===== src/rtl/instr_issuer.sv =====
// Program sequencer: loadable instruction memory issued in order onto a registered
// 32-bit bus, with NOP bubbles between words and a NOP drain tail before done.
module instr_issuer #(
  parameter int DEPTH = 16,
  parameter int AW    = 4,
  parameter int GAP   = 1,
  parameter int DRAIN = 3
) (
  input  logic          clk,
  input  logic          rst,
  input  logic          load_en,
  input  logic [AW-1:0] load_addr,
  input  logic [31:0]   load_data,
  input  logic          start,
  input  logic [AW:0]   length,
  output logic [31:0]   instruction,
  output logic [AW-1:0] pc,
  output logic          busy,
  output logic          done,
  output logic [AW:0]   issued_count,
  output logic [AW:0]   invalid_count
);

  typedef enum logic [1:0] {S_IDLE, S_ISSUE, S_GAP, S_DRAIN} state_t;

  state_t        state, state_d;
  logic [31:0]   mem [DEPTH];
  logic [AW:0]   len_q, len_d, clamped;
  logic [7:0]    cnt, cnt_d;
  logic [AW-1:0] pc_d, rd_addr;
  logic [31:0]   instr_d, word;
  logic          done_d, busy_d, issue;
  logic [AW:0]   issued_d, invalid_d;

  // Opcodes that the register file accepts as writes.
  function automatic logic opcode_valid(input logic [5:0] op);
    case (op)
      6'd2, 6'd3, 6'd4, 6'd5, 6'd6, 6'd7, 6'd8, 6'd10, 6'd12, 6'd13, 6'd15: return 1'b1;
      default: return 1'b0;
    endcase
  endfunction

  assign clamped = (length > (AW+1)'(DEPTH)) ? (AW+1)'(DEPTH) : length;
  assign rd_addr = (state == S_IDLE) ? '0 : pc + 1'b1;
  assign word    = mem[rd_addr];

  always_comb begin
    // NOTE: every output of this block gets a default first so no latch is inferred.
    state_d   = state;
    pc_d      = pc;
    cnt_d     = cnt;
    len_d     = len_q;
    instr_d   = '0;
    done_d    = 1'b0;
    issued_d  = issued_count;
    invalid_d = invalid_count;
    issue     = 1'b0;
    case (state)
      S_IDLE: begin
        if (start) begin
          issued_d  = '0;
          invalid_d = '0;
          if (clamped == '0) begin
            done_d = 1'b1;
          end else begin
            len_d   = clamped;
            pc_d    = '0;
            issue   = 1'b1;
            state_d = S_ISSUE;
          end
        end
      end
      S_ISSUE: begin
        if ({1'b0, pc} == len_q - 1'b1) begin
          cnt_d = '0;
          if (DRAIN == 0) begin
            done_d  = 1'b1;
            state_d = S_IDLE;
          end else begin
            state_d = S_DRAIN;
          end
        end else if (GAP > 0) begin
          cnt_d   = '0;
          state_d = S_GAP;
        end else begin
          pc_d  = pc + 1'b1;
          issue = 1'b1;
        end
      end
      S_GAP: begin
        if (cnt == 8'(GAP - 1)) begin
          pc_d    = pc + 1'b1;
          issue   = 1'b1;
          state_d = S_ISSUE;
        end else begin
          cnt_d = cnt + 1'b1;
        end
      end
      S_DRAIN: begin
        if (cnt == 8'(DRAIN - 1)) begin
          done_d  = 1'b1;
          state_d = S_IDLE;
        end else begin
          cnt_d = cnt + 1'b1;
        end
      end
      default: state_d = S_IDLE;
    endcase
    // Counts are applied after the clear above so the first word of a run counts as 1.
    if (issue) begin
      instr_d  = word;
      issued_d = issued_d + 1'b1;
      if (!opcode_valid(word[5:0])) invalid_d = invalid_d + 1'b1;
    end
    busy_d = (state_d != S_IDLE);
  end

  always_ff @(posedge clk) begin
    if (rst) begin
      state         <= S_IDLE;
      instruction   <= '0;
      pc            <= '0;
      busy          <= 1'b0;
      done          <= 1'b0;
      issued_count  <= '0;
      invalid_count <= '0;
      cnt           <= '0;
      len_q         <= '0;
    end else begin
      // NOTE: non-blocking assignments keep every register updating from pre-edge values.
      state         <= state_d;
      instruction   <= instr_d;
      pc            <= pc_d;
      busy          <= busy_d;
      done          <= done_d;
      issued_count  <= issued_d;
      invalid_count <= invalid_d;
      cnt           <= cnt_d;
      len_q         <= len_d;
    end
  end

  // NOTE: program memory has no reset, so its contents survive rst; a write on the
  // start edge lands after mem[0] has already been read for the first word.
  always_ff @(posedge clk) begin
    if (load_en && state == S_IDLE) mem[load_addr] <= load_data;
  end

endmodule


===== config.mk =====
export PLATFORM = ihp-sg13g2
export DESIGN_NAME = instr_issuer
export DESIGN_NICKNAME = d
export VERILOG_FILES = /design/src/rtl/instr_issuer.sv
export SDC_FILE = /design/constraint.sdc
export NUM_CORES = 1
export LEC_CHECK = 0
export ABC_AREA = 1
export BUFFER_PORTS_ARGS = -buffer_cell sg13g2_buf_2
export CAP_MARGIN = 20
export CORE_MARGIN = 24
export CORE_UTILIZATION = 55
export DETAILED_ROUTE_END_ITERATION = 6
export PLACE_DENSITY = 0.75
export SYNTH_ARGS = -nofsm -noshare
export SYNTH_HDL_FRONTEND = slang
export SYNTH_SLANG_ARGS = --single-unit

===== constraint.sdc =====
create_clock -name clk -period 2.6 [get_ports clk]
set_input_delay 0.26 -clock clk [delete_from_list [all_inputs] [get_ports clk]]
set_output_delay 0.26 -clock clk [all_outputs]
set_load 0.01 [all_outputs]

==> impl_metrics.toml, run 1 <==
[layout]
drive_above_1_share_pct = 6.51
area.growth.synth_to_final_pct = 20.6
fillers = 4213
instances_no_fill = 3916
final_cell_mix = "676 x o21ai_1, 596 x nand2_1, 575 x dfrbpq_1, 575 x tiehi, 365 x buf_1"
nNetsFinal = 3954
antennaDiodeCount = 0
final_common_cell = "o21ai_1"

[cts]
cts_resized = 0
insertion_delay_ns = 0.34
clockBufferDepth = 3
cts_tree = "built"
cts_hold_buf = 0
postCtsSetupRepairBufs = 0
cts_sinks = 575
clockRootBuffer = "buf_16"
htreeDepth = 4
cts_buffers = 89
clkTransAtPathRegs_ns = 0.02

[power]
combPwrFrac_pct = 12.0
p_int_w = 0.0219
p_leak_nw = 2160
p_sw_share_pct = 19.6
p_per_area_mw_per_mm2 = 461
net-switching-power_w = 0.00536
power_frac_clock_pct = 29.7
ir_drop_mv = 6.76
pwr-share-seq_pct = 58.4

[critical_path]
start_kind = "flip-flop"
worstPathRequired_ns = 2.82
end_kind = "flip-flop"
crit_fanout = 8
critPathArrivalTime_ns = 2.62
critPathKind = "flip-flop to flip-flop"

[die]
row_count = 78
die_y_um = 347
ios = 93
die_area_mm2 = 0.120
start_util_pct = 55.8
num_tap_cells = 0
coreArea_mm2 = 0.0880
die_w_um = 347

[place]
place.gp.congestion = 0.507
place_inst = 3818
io_buffers = 92
dp_hpwl_mm = 79.4
place_ws_ns = 0.232

[timing]
slew_headroom_pct = 79.7
fin_crit_ns = 2.40
tightestPinTransition_ns = 0.509
hold_viol_final = 0
tns_ns = 0
finalSetupViolCount = 0
final.setup_skew_ns = 0.0204
max_freq_mhz = 416
drv_fanout = 1
post-route-period-util_pct = 92.4
rsz0062_at_grt = "false"
fin_ws_ns = 0.198
slew_violations = 0

[yosys]
seq_area_frac_synth_pct = 57.3
ys_ff_latch = 575
netlist_instances = 3013
netlist_area_mm2 = 0.0491
yosysWarnings = 1
avgSynthCellArea_um2 = 16.3
synthDistinctLibCells = 34

[global_routing]
grt_util_all_layers_pct = 11.3
grt_pass1_vias = 23100
grt_pass1_wl_mm = 163
grt_max_degree = 17
grt.overflow.total = 0
antenna_found_initial = 0

[detailed_routing]
dr_wl_metal3_mm = 45.9
drt-vias-per-instance = 5.99
wl_per_cell_um = 27.0
drtIter0Drc = 1356
metal2_length_mm = 54.4
dr.pass1.iters = 5
vias = 23500
wl_metal4_mm = 5.47
drc = 0
ant_nets = 0
finalWirelength_mm = 106

[worst_hold_path]
hold_path.class = "primary input to flip-flop"

[outcome]
violations = "max-fanout violations"
status = "finished with violations"

[run]
max_cap_viol_count = 0
-- layout make-up --
type / instances / area [um^2] / share of cell area [%]
Sequential cell: 575 / 28200 / 47.5
Multi-Input combinational cell: 2027 / 17800 / 30.1
Clock buffer: 97 / 4400 / 7.42
Tie cell: 575 / 4170 / 7.04
Timing Repair Buffer: 492 / 3840 / 6.49
Inverter: 149 / 836 / 1.41
Clock inverter: 1 / 5.44 / 0.00918
-- registers in the layout (all words and copies together) (netlist names), 2 cells and up --
| signal | count |
|---|---|
| cnt | 8 |
| instruction | 32 |
| invalid_count | 5 |
| issued_count | 5 |
| len_q | 5 |
| mem | 512 |
| pc | 4 |
| state | 2 |
-- per-layer routing --
layer   part of all wire [%]  global-route usage, %
Metal2                    51                   28.3
Metal3                    43                   17.6
Metal4                   5.2                  0.356
Metal5                 0.082                      0
-- kinds of logic after synthesis --
group           count (synthesis)  synth area share [%]
compound gates                896                  16.9
xor+xnor                        5                 0.148
buf+inv                       410                  6.38
flops                         575                  57.3
mux                            41                  1.51
other cells                     1                0.0148
simple gates                 1085                  17.8
-- power by group through the flow --
stage | logic, W | registers, W | clock network [W]
after CTS | 0.00321 | 0.0159 | 0.00812
after detailed placement | 0.00318 | 0.0160 | 0
after global routing | 0.00367 | 0.0161 | 0.00844
final | 0.00327 | 0.0159 | 0.00809
after global placement | 0.00304 | 0.0159 | 0
after floorplan | 0.00244 | 0.0157 | 0
-- worst max-delay path, cell delays in order, from the launching register on --
cell	delay, ns
dfrbpq_1	0.27
nand3_1	0.13
nand2_1	0.10
buf_1	0.22
buf_1	0.25
buf_1	0.21
a221oi_1	0.14
o21ai_1	0.13
nand3_1	0.12
nand2_1	0.06
nor2_1	0.07
nand2_2	0.07
nand3_1	0.13
nor3_2	0.16
nand2_2	0.09
nand2_2	0.04
nor2b_2	0.10
-- cell usage after synthesis (all sizes together) --
cell type	count	area, um^2
nand2	609	4470
nand2b	151	1400
a221oi	26	377
nand3b	3	38.1
xor2	3	43.5
a21oi	188	1710
nand3	204	1850
buf	261	2300
nor2	74	552
mux2	41	744
xnor2	2	29.0
a22oi	2	21.7
nor4	5	54.4
o21ai	676	6130
a21o	4	50.8
nand4	2	21.8
nor2b	21	194
nor3	15	143
tiehi	1	7.26
dfrbpq	575	28200
and2	1	9.07
inv	149	836
-- final timing paths --
path,from,endpoint,depth (start not counted),slack (ns)
max,pc[1],invalid_count[4],16,0.20
min,rst,invalid_count[2],2,0.12
max reg2reg,pc[1],invalid_count[4],16,0.20
min reg2reg,mem[14][11],mem[14][11],2,0.29
-- metrics by stage --
step                utilization, %  cell area [um^2]  total power (W)  hold slack (ns)
floorplan                        -             53300           0.0182            0.266
global placement              62.3             54900           0.0190            0.275
detailed placement            62.3             54900           0.0192            0.279
CTS                           67.3             59300           0.0273           0.0627
global route                  67.3             59300           0.0282           0.0249
finish                        67.3             59300           0.0273            0.118
(Power assumes the default switching activity.)
==> run 2, diff against run 1 <==
==> constraint.sdc (replaced) <==
create_clock -name clk -period 2.6 [get_ports clk]
set_input_delay 0.52 -clock clk [delete_from_list [all_inputs] [get_ports clk]]
set_output_delay 0.52 -clock clk [all_outputs]
set_load 0.01 [all_outputs]
==> run 2 against run 1 <==
The run still ends with max-fanout violations unresolved; non-clock buffer count down 3; register-to-register slack improved by 0.06 ns; global-route usage about the same; critical path type unchanged.
==> impl_metrics.toml, run 2 (synthesized netlist as in run 1, its figures left out) <==
[outcome]
status = "finished with violations"
violations = "max-fanout violations"

[cts]
cts_tree = "built"
cts_resized = 0
htreeDepth = 4
clockBufferDepth = 3
clkTransAtPathRegs_ns = 0.02
clockRootBuffer = "buf_16"
cts_buffers = 89
insertion_delay_ns = 0.33
postCtsSetupRepairBufs = 0
cts_hold_buf = 0
cts_sinks = 575

[worst_hold_path]
worstHoldPathCells = 2
hold_path.class = "flip-flop to flip-flop"

[timing]
finalSetupViolCount = 0
tightestPinTransition_ns = 0.470
slew_headroom_pct = 81.2
final.setup_skew_ns = 0.00805
tns_ns = 0
max_freq_mhz = 426
drv_fanout = 1
hold_viol_final = 0
fin_crit_ns = 2.35
whs_ns = 0.286
rsz0062_at_grt = "false"
post-route-period-util_pct = 90.2
slew_violations = 0

[layout]
area.growth.synth_to_final_pct = 20.6
reg.largest.list = "mem x512, instruction x32, cnt x8"
drive_above_1_share_pct = 6.49
regArea_mm2 = 0.0282
nNetsFinal = 3951
antennaDiodeCount = 0
top_register = "mem"
final_common_cell = "o21ai_1"
instances_no_fill = 3913
multi_input_area_mm2 = 0.0178
final_cell_mix = "676 x o21ai_1, 596 x nand2_1, 575 x dfrbpq_1, 575 x tiehi, 363 x buf_1"
fillers = 4257
finish.instance_area_mm2 = 0.0593
largest_reg_flops = 512

[critical_path]
critPathKind = "flip-flop to flip-flop"
reg2reg_depth = 9
start_kind = "flip-flop"
end_kind = "flip-flop"
crit_fanout = 8
critPathArrivalTime_ns = 2.55
worstPathRequired_ns = 2.80

[detailed_routing]
ant_nets = 0
dr.pass1.iters = 5
drc = 0
vias = 23300
drtIter0Drc = 1285
wl_per_cell_um = 27.0
drt-vias-per-instance = 5.94
finalWirelength_mm = 106

[global_routing]
antenna_found_initial = 0
top_usage_layer = "Metal2"
grt_util_all_layers_pct = 11.3
grt_max_degree = 17
grt_util_metal3_pct = 17.7
grt.overflow.total = 0
grt_pass1_vias = 23200
grt_pass1_wl_mm = 163
use_metal2_pct = 28.4
grt_use_metal4_pct = 0.303

[power]
ir_drop_mv = 12.6
p_leak_nw = 2150
p_per_area_mw_per_mm2 = 461
total_power_w = 0.0273

[place]
place_inst = 3815
io_buffers = 92
place.gp.congestion = 0.509
dpl_cell_area_mm2 = 0.0549
dp_hpwl_mm = 80.0

[die]
coreArea_mm2 = 0.0880
num_tap_cells = 0
start_util_pct = 55.8
ios = 93
die_area_mm2 = 0.120
die_w_um = 347
row_count = 78
die_y_um = 347

[run]
max_cap_viol_count = 0
[run 2: cell count changes in the layout (fill, tap and decap cells not counted), sizes merged]
cell and change:
buf -3
[run 2: cell type report]
type	instances	area share [%]
clock buffers	97	7.43
clock inverters	1	0.00919
inverters	149	1.41
multi-input cells	2027	30.1
flip-flops and latches	575	47.5
tie cells	575	7.04
repair buffers	489	6.47
[run 2: worst max-delay path, cell delays in order (launching register included)]
cell	delay [ns]
dfrbpq_1	0.19
nor2_2	0.19
inv_8	0.05
buf_1	0.16
buf_1	0.20
nor4_1	0.33
nand2_1	0.53
buf_2	0.25
buf_1	0.18
o21ai_1	0.12
[run 2: worst paths after layout]
| check | from | end | slack, ns |
|---|---|---|---|
| max | state[1] | mem[13][8] | 0.25 |
| min | mem[0][17] | mem[0][17] | 0.29 |
| max reg2reg | state[1] | mem[13][8] | 0.25 |
| min reg2reg | mem[0][17] | mem[0][17] | 0.29 |
[run 2: where the power goes]
group / internal, W / total (W) / switching [W]
Combinational: 0.00140 / 0.00328 / 0.00188
Clock: 0.00541 / 0.00809 / 0.00267
Sequential: 0.0151 / 0.0159 / 0.000818
[run 2: layer usage]
metal   up-vias  wire (um)
Metal5        -         75
Metal4        8       5090
Metal2    10800      55000
Metal1    11800          -
Metal3      732      45700
[run 2: per-stage QoR]
step | util, % | setup slack [ns]
2_1_floorplan | - | 0.786
3_3_place_gp | 62.3 | 0.381
3_5_place_dp | 62.3 | 0.307
4_1_cts | 67.3 | 0.297
5_1_grt | 67.3 | 0.0511
6_report | 67.3 | 0.254
==> run 3, diff against run 2 <==
BUFFER_PORTS_ARGS = -buffer_cell sg13g2_buf_1   (was -buffer_cell sg13g2_buf_2)
clock period = 2.93 ns   (was 2.6 ns; I/O delays follow)
==> run 3 against run 2 <==
The run still ends with max-fanout violations unresolved; largest cell class unchanged; wire length decreased by 1.1%; clock-buffer cell count unchanged; clock skew rose by 0.0022 ns; critical path type unchanged; die area unchanged; sequential power shrank 11%; fmax shrank 4.6%; utilization is 0.24 points lower; via count rose by 0.40%; worst hold slack about the same; combinational power down 12%.
==> impl_metrics.toml, run 3 (synthesized netlist as in run 1, its figures left out) <==
[layout]
reg.largest.list = "mem x512, instruction x32, cnt x8"
regArea_mm2 = 0.0282
multi_input_area_mm2 = 0.0178
final_core_util_pct = 67.1
top_register = "mem"
finish.instance_area_mm2 = 0.0590
largest_reg_flops = 512
area.growth.synth_to_final_pct = 20.1
fillers = 4249
final_cell_mix = "676 x o21ai_1, 596 x nand2_1, 575 x dfrbpq_1, 575 x tiehi, 452 x buf_1"
final_common_cell = "o21ai_1"
instances_no_fill = 3907
drive_above_1_share_pct = 4.05
nNetsFinal = 3944

[cts]
clockRootBuffer = "buf_16"
clockBufferDepth = 3
cts_hold_buf = 0
cts_sinks = 575
htreeDepth = 4
insertion_delay_ns = 0.34
cts_resized = 0
cts_tree = "built"
clkTransAtPathRegs_ns = 0.02
cts_buffers = 89
postCtsSetupRepairBufs = 0

[timing]
fin_crit_ns = 2.46
slew_violations = 0
final.setup_skew_ns = 0.0102
rsz0062_at_grt = "false"
slew_headroom_pct = 79.1
tightestPinTransition_ns = 0.524
max_freq_mhz = 407
drv_fanout = 1
finalSetupViolCount = 0
tns_ns = 0
hold_viol_final = 0
post-route-period-util_pct = 83.9

[die]
start_util_pct = 55.8
row_count = 78
ios = 93
coreArea_mm2 = 0.0880
num_tap_cells = 0
die_w_um = 347
die_area_mm2 = 0.120
die_y_um = 347

[global_routing]
grt_util_all_layers_pct = 11.2
grt_pass1_wl_mm = 161
antenna_found_initial = 0
grt.overflow.total = 0
grt_pass1_vias = 23000
grt_max_degree = 17

[worst_hold_path]
hp-start = "mem[14][6]"
hold_path.class = "flip-flop to flip-flop"
worstHoldPathCells = 2

[outcome]
status = "finished with violations"
violations = "max-fanout violations"

[critical_path]
cpMaxStageDelayCell = "dfrbpq_1"
crit_start = "pc[1]"
cpMostUsedCell = "nand2_1"
crit_fanout = 8
reg2reg_depth = 18
path_depth = 18
end_kind = "flip-flop"
max_stage_delay_ns = 0.28
crit_buf_inv = 2
crit_family = "simple AND/OR/NAND/NOR gates"
worstPathRequired_ns = 3.15
timing.rr.start = "pc[1]"
worstPathCellList = "nand2_2, nand2_1, nand2_1, nand2_2, buf_1, buf_1, a21o_1, a21oi_1, o21ai_1, nand3_1, nand2_1, nor2_1, nand2_2, nand3_1, nor3_2, nand3_1, nand2_1, nor2b_2"
start_kind = "flip-flop"
critPathKind = "flip-flop to flip-flop"
critPathArrivalTime_ns = 2.68

[power]
p_per_area_mw_per_mm2 = 410
p_leak_nw = 2160
ir_drop_mv = 8.46

[detailed_routing]
ant_nets = 0
finalWirelength_mm = 105
dr.pass1.iters = 5
wl_per_cell_um = 26.8
drtIter0Drc = 1458
vias = 23300
drt-vias-per-instance = 5.98
drc = 0

[place]
place.gp.congestion = 0.502
dpl_cell_area_mm2 = 0.0546
io_buffers = 92
dp_hpwl_mm = 78.6
place_inst = 3808

[run]
max_cap_viol_count = 0
## run 3: per-layer routing
layer	global-route usage [%]	share of wire [%]	wire, um
Metal3	17.8	44	45800
Metal4	0.352	4.6	4800
Metal5	0.0394	0.16	170
Metal2	27.5	51	53900
## run 3: tightest hold or removal path, stage by stage, from the launching register on
cell	delay (ns)
dfrbpq_1	0.17
nand2_1	0.04
o21ai_1	0.04
## run 3: power breakdown
part	switching, W	total, W	internal [W]
sequential	0.000728	0.0142	0.0134
clock	0.00237	0.00718	0.00480
combinational	0.00165	0.00287	0.00122
## run 3: path summary, 6_finish.rpt
path	endpoint	slack, ns
min	mem[14][6]	0.29
max reg2reg	invalid_count[4]	0.47
max	invalid_count[4]	0.47
min reg2reg	mem[14][6]	0.29
## run 3: area by class of cell
| cell class | count | share of cell area (%) |
|---|---|---|
| flip-flops and latches | 575 | 47.7 |
| multi-input cells | 2027 | 30.2 |
| clock buffers | 97 | 7.45 |
| tie cells | 575 | 7.07 |
| repair buffers | 482 | 6.13 |
| inverters | 149 | 1.42 |
| clock inverters | 1 | 0.00922 |
| diodes | 1 | 0.00922 |
## run 3: per-stage QoR
| stage | hold slack [ns] | worst slack (ns) | total power (W) |
|---|---|---|---|
| after floorplan | 0.266 | 1.12 | 0.0161 |
| after global placement | 0.274 | 0.620 | 0.0168 |
| after detailed placement | 0.279 | 0.507 | 0.0170 |
| after CTS | 0.287 | 0.501 | 0.0242 |
| after global routing | 0.298 | 0.272 | 0.0250 |
| final | 0.286 | 0.471 | 0.0242 |
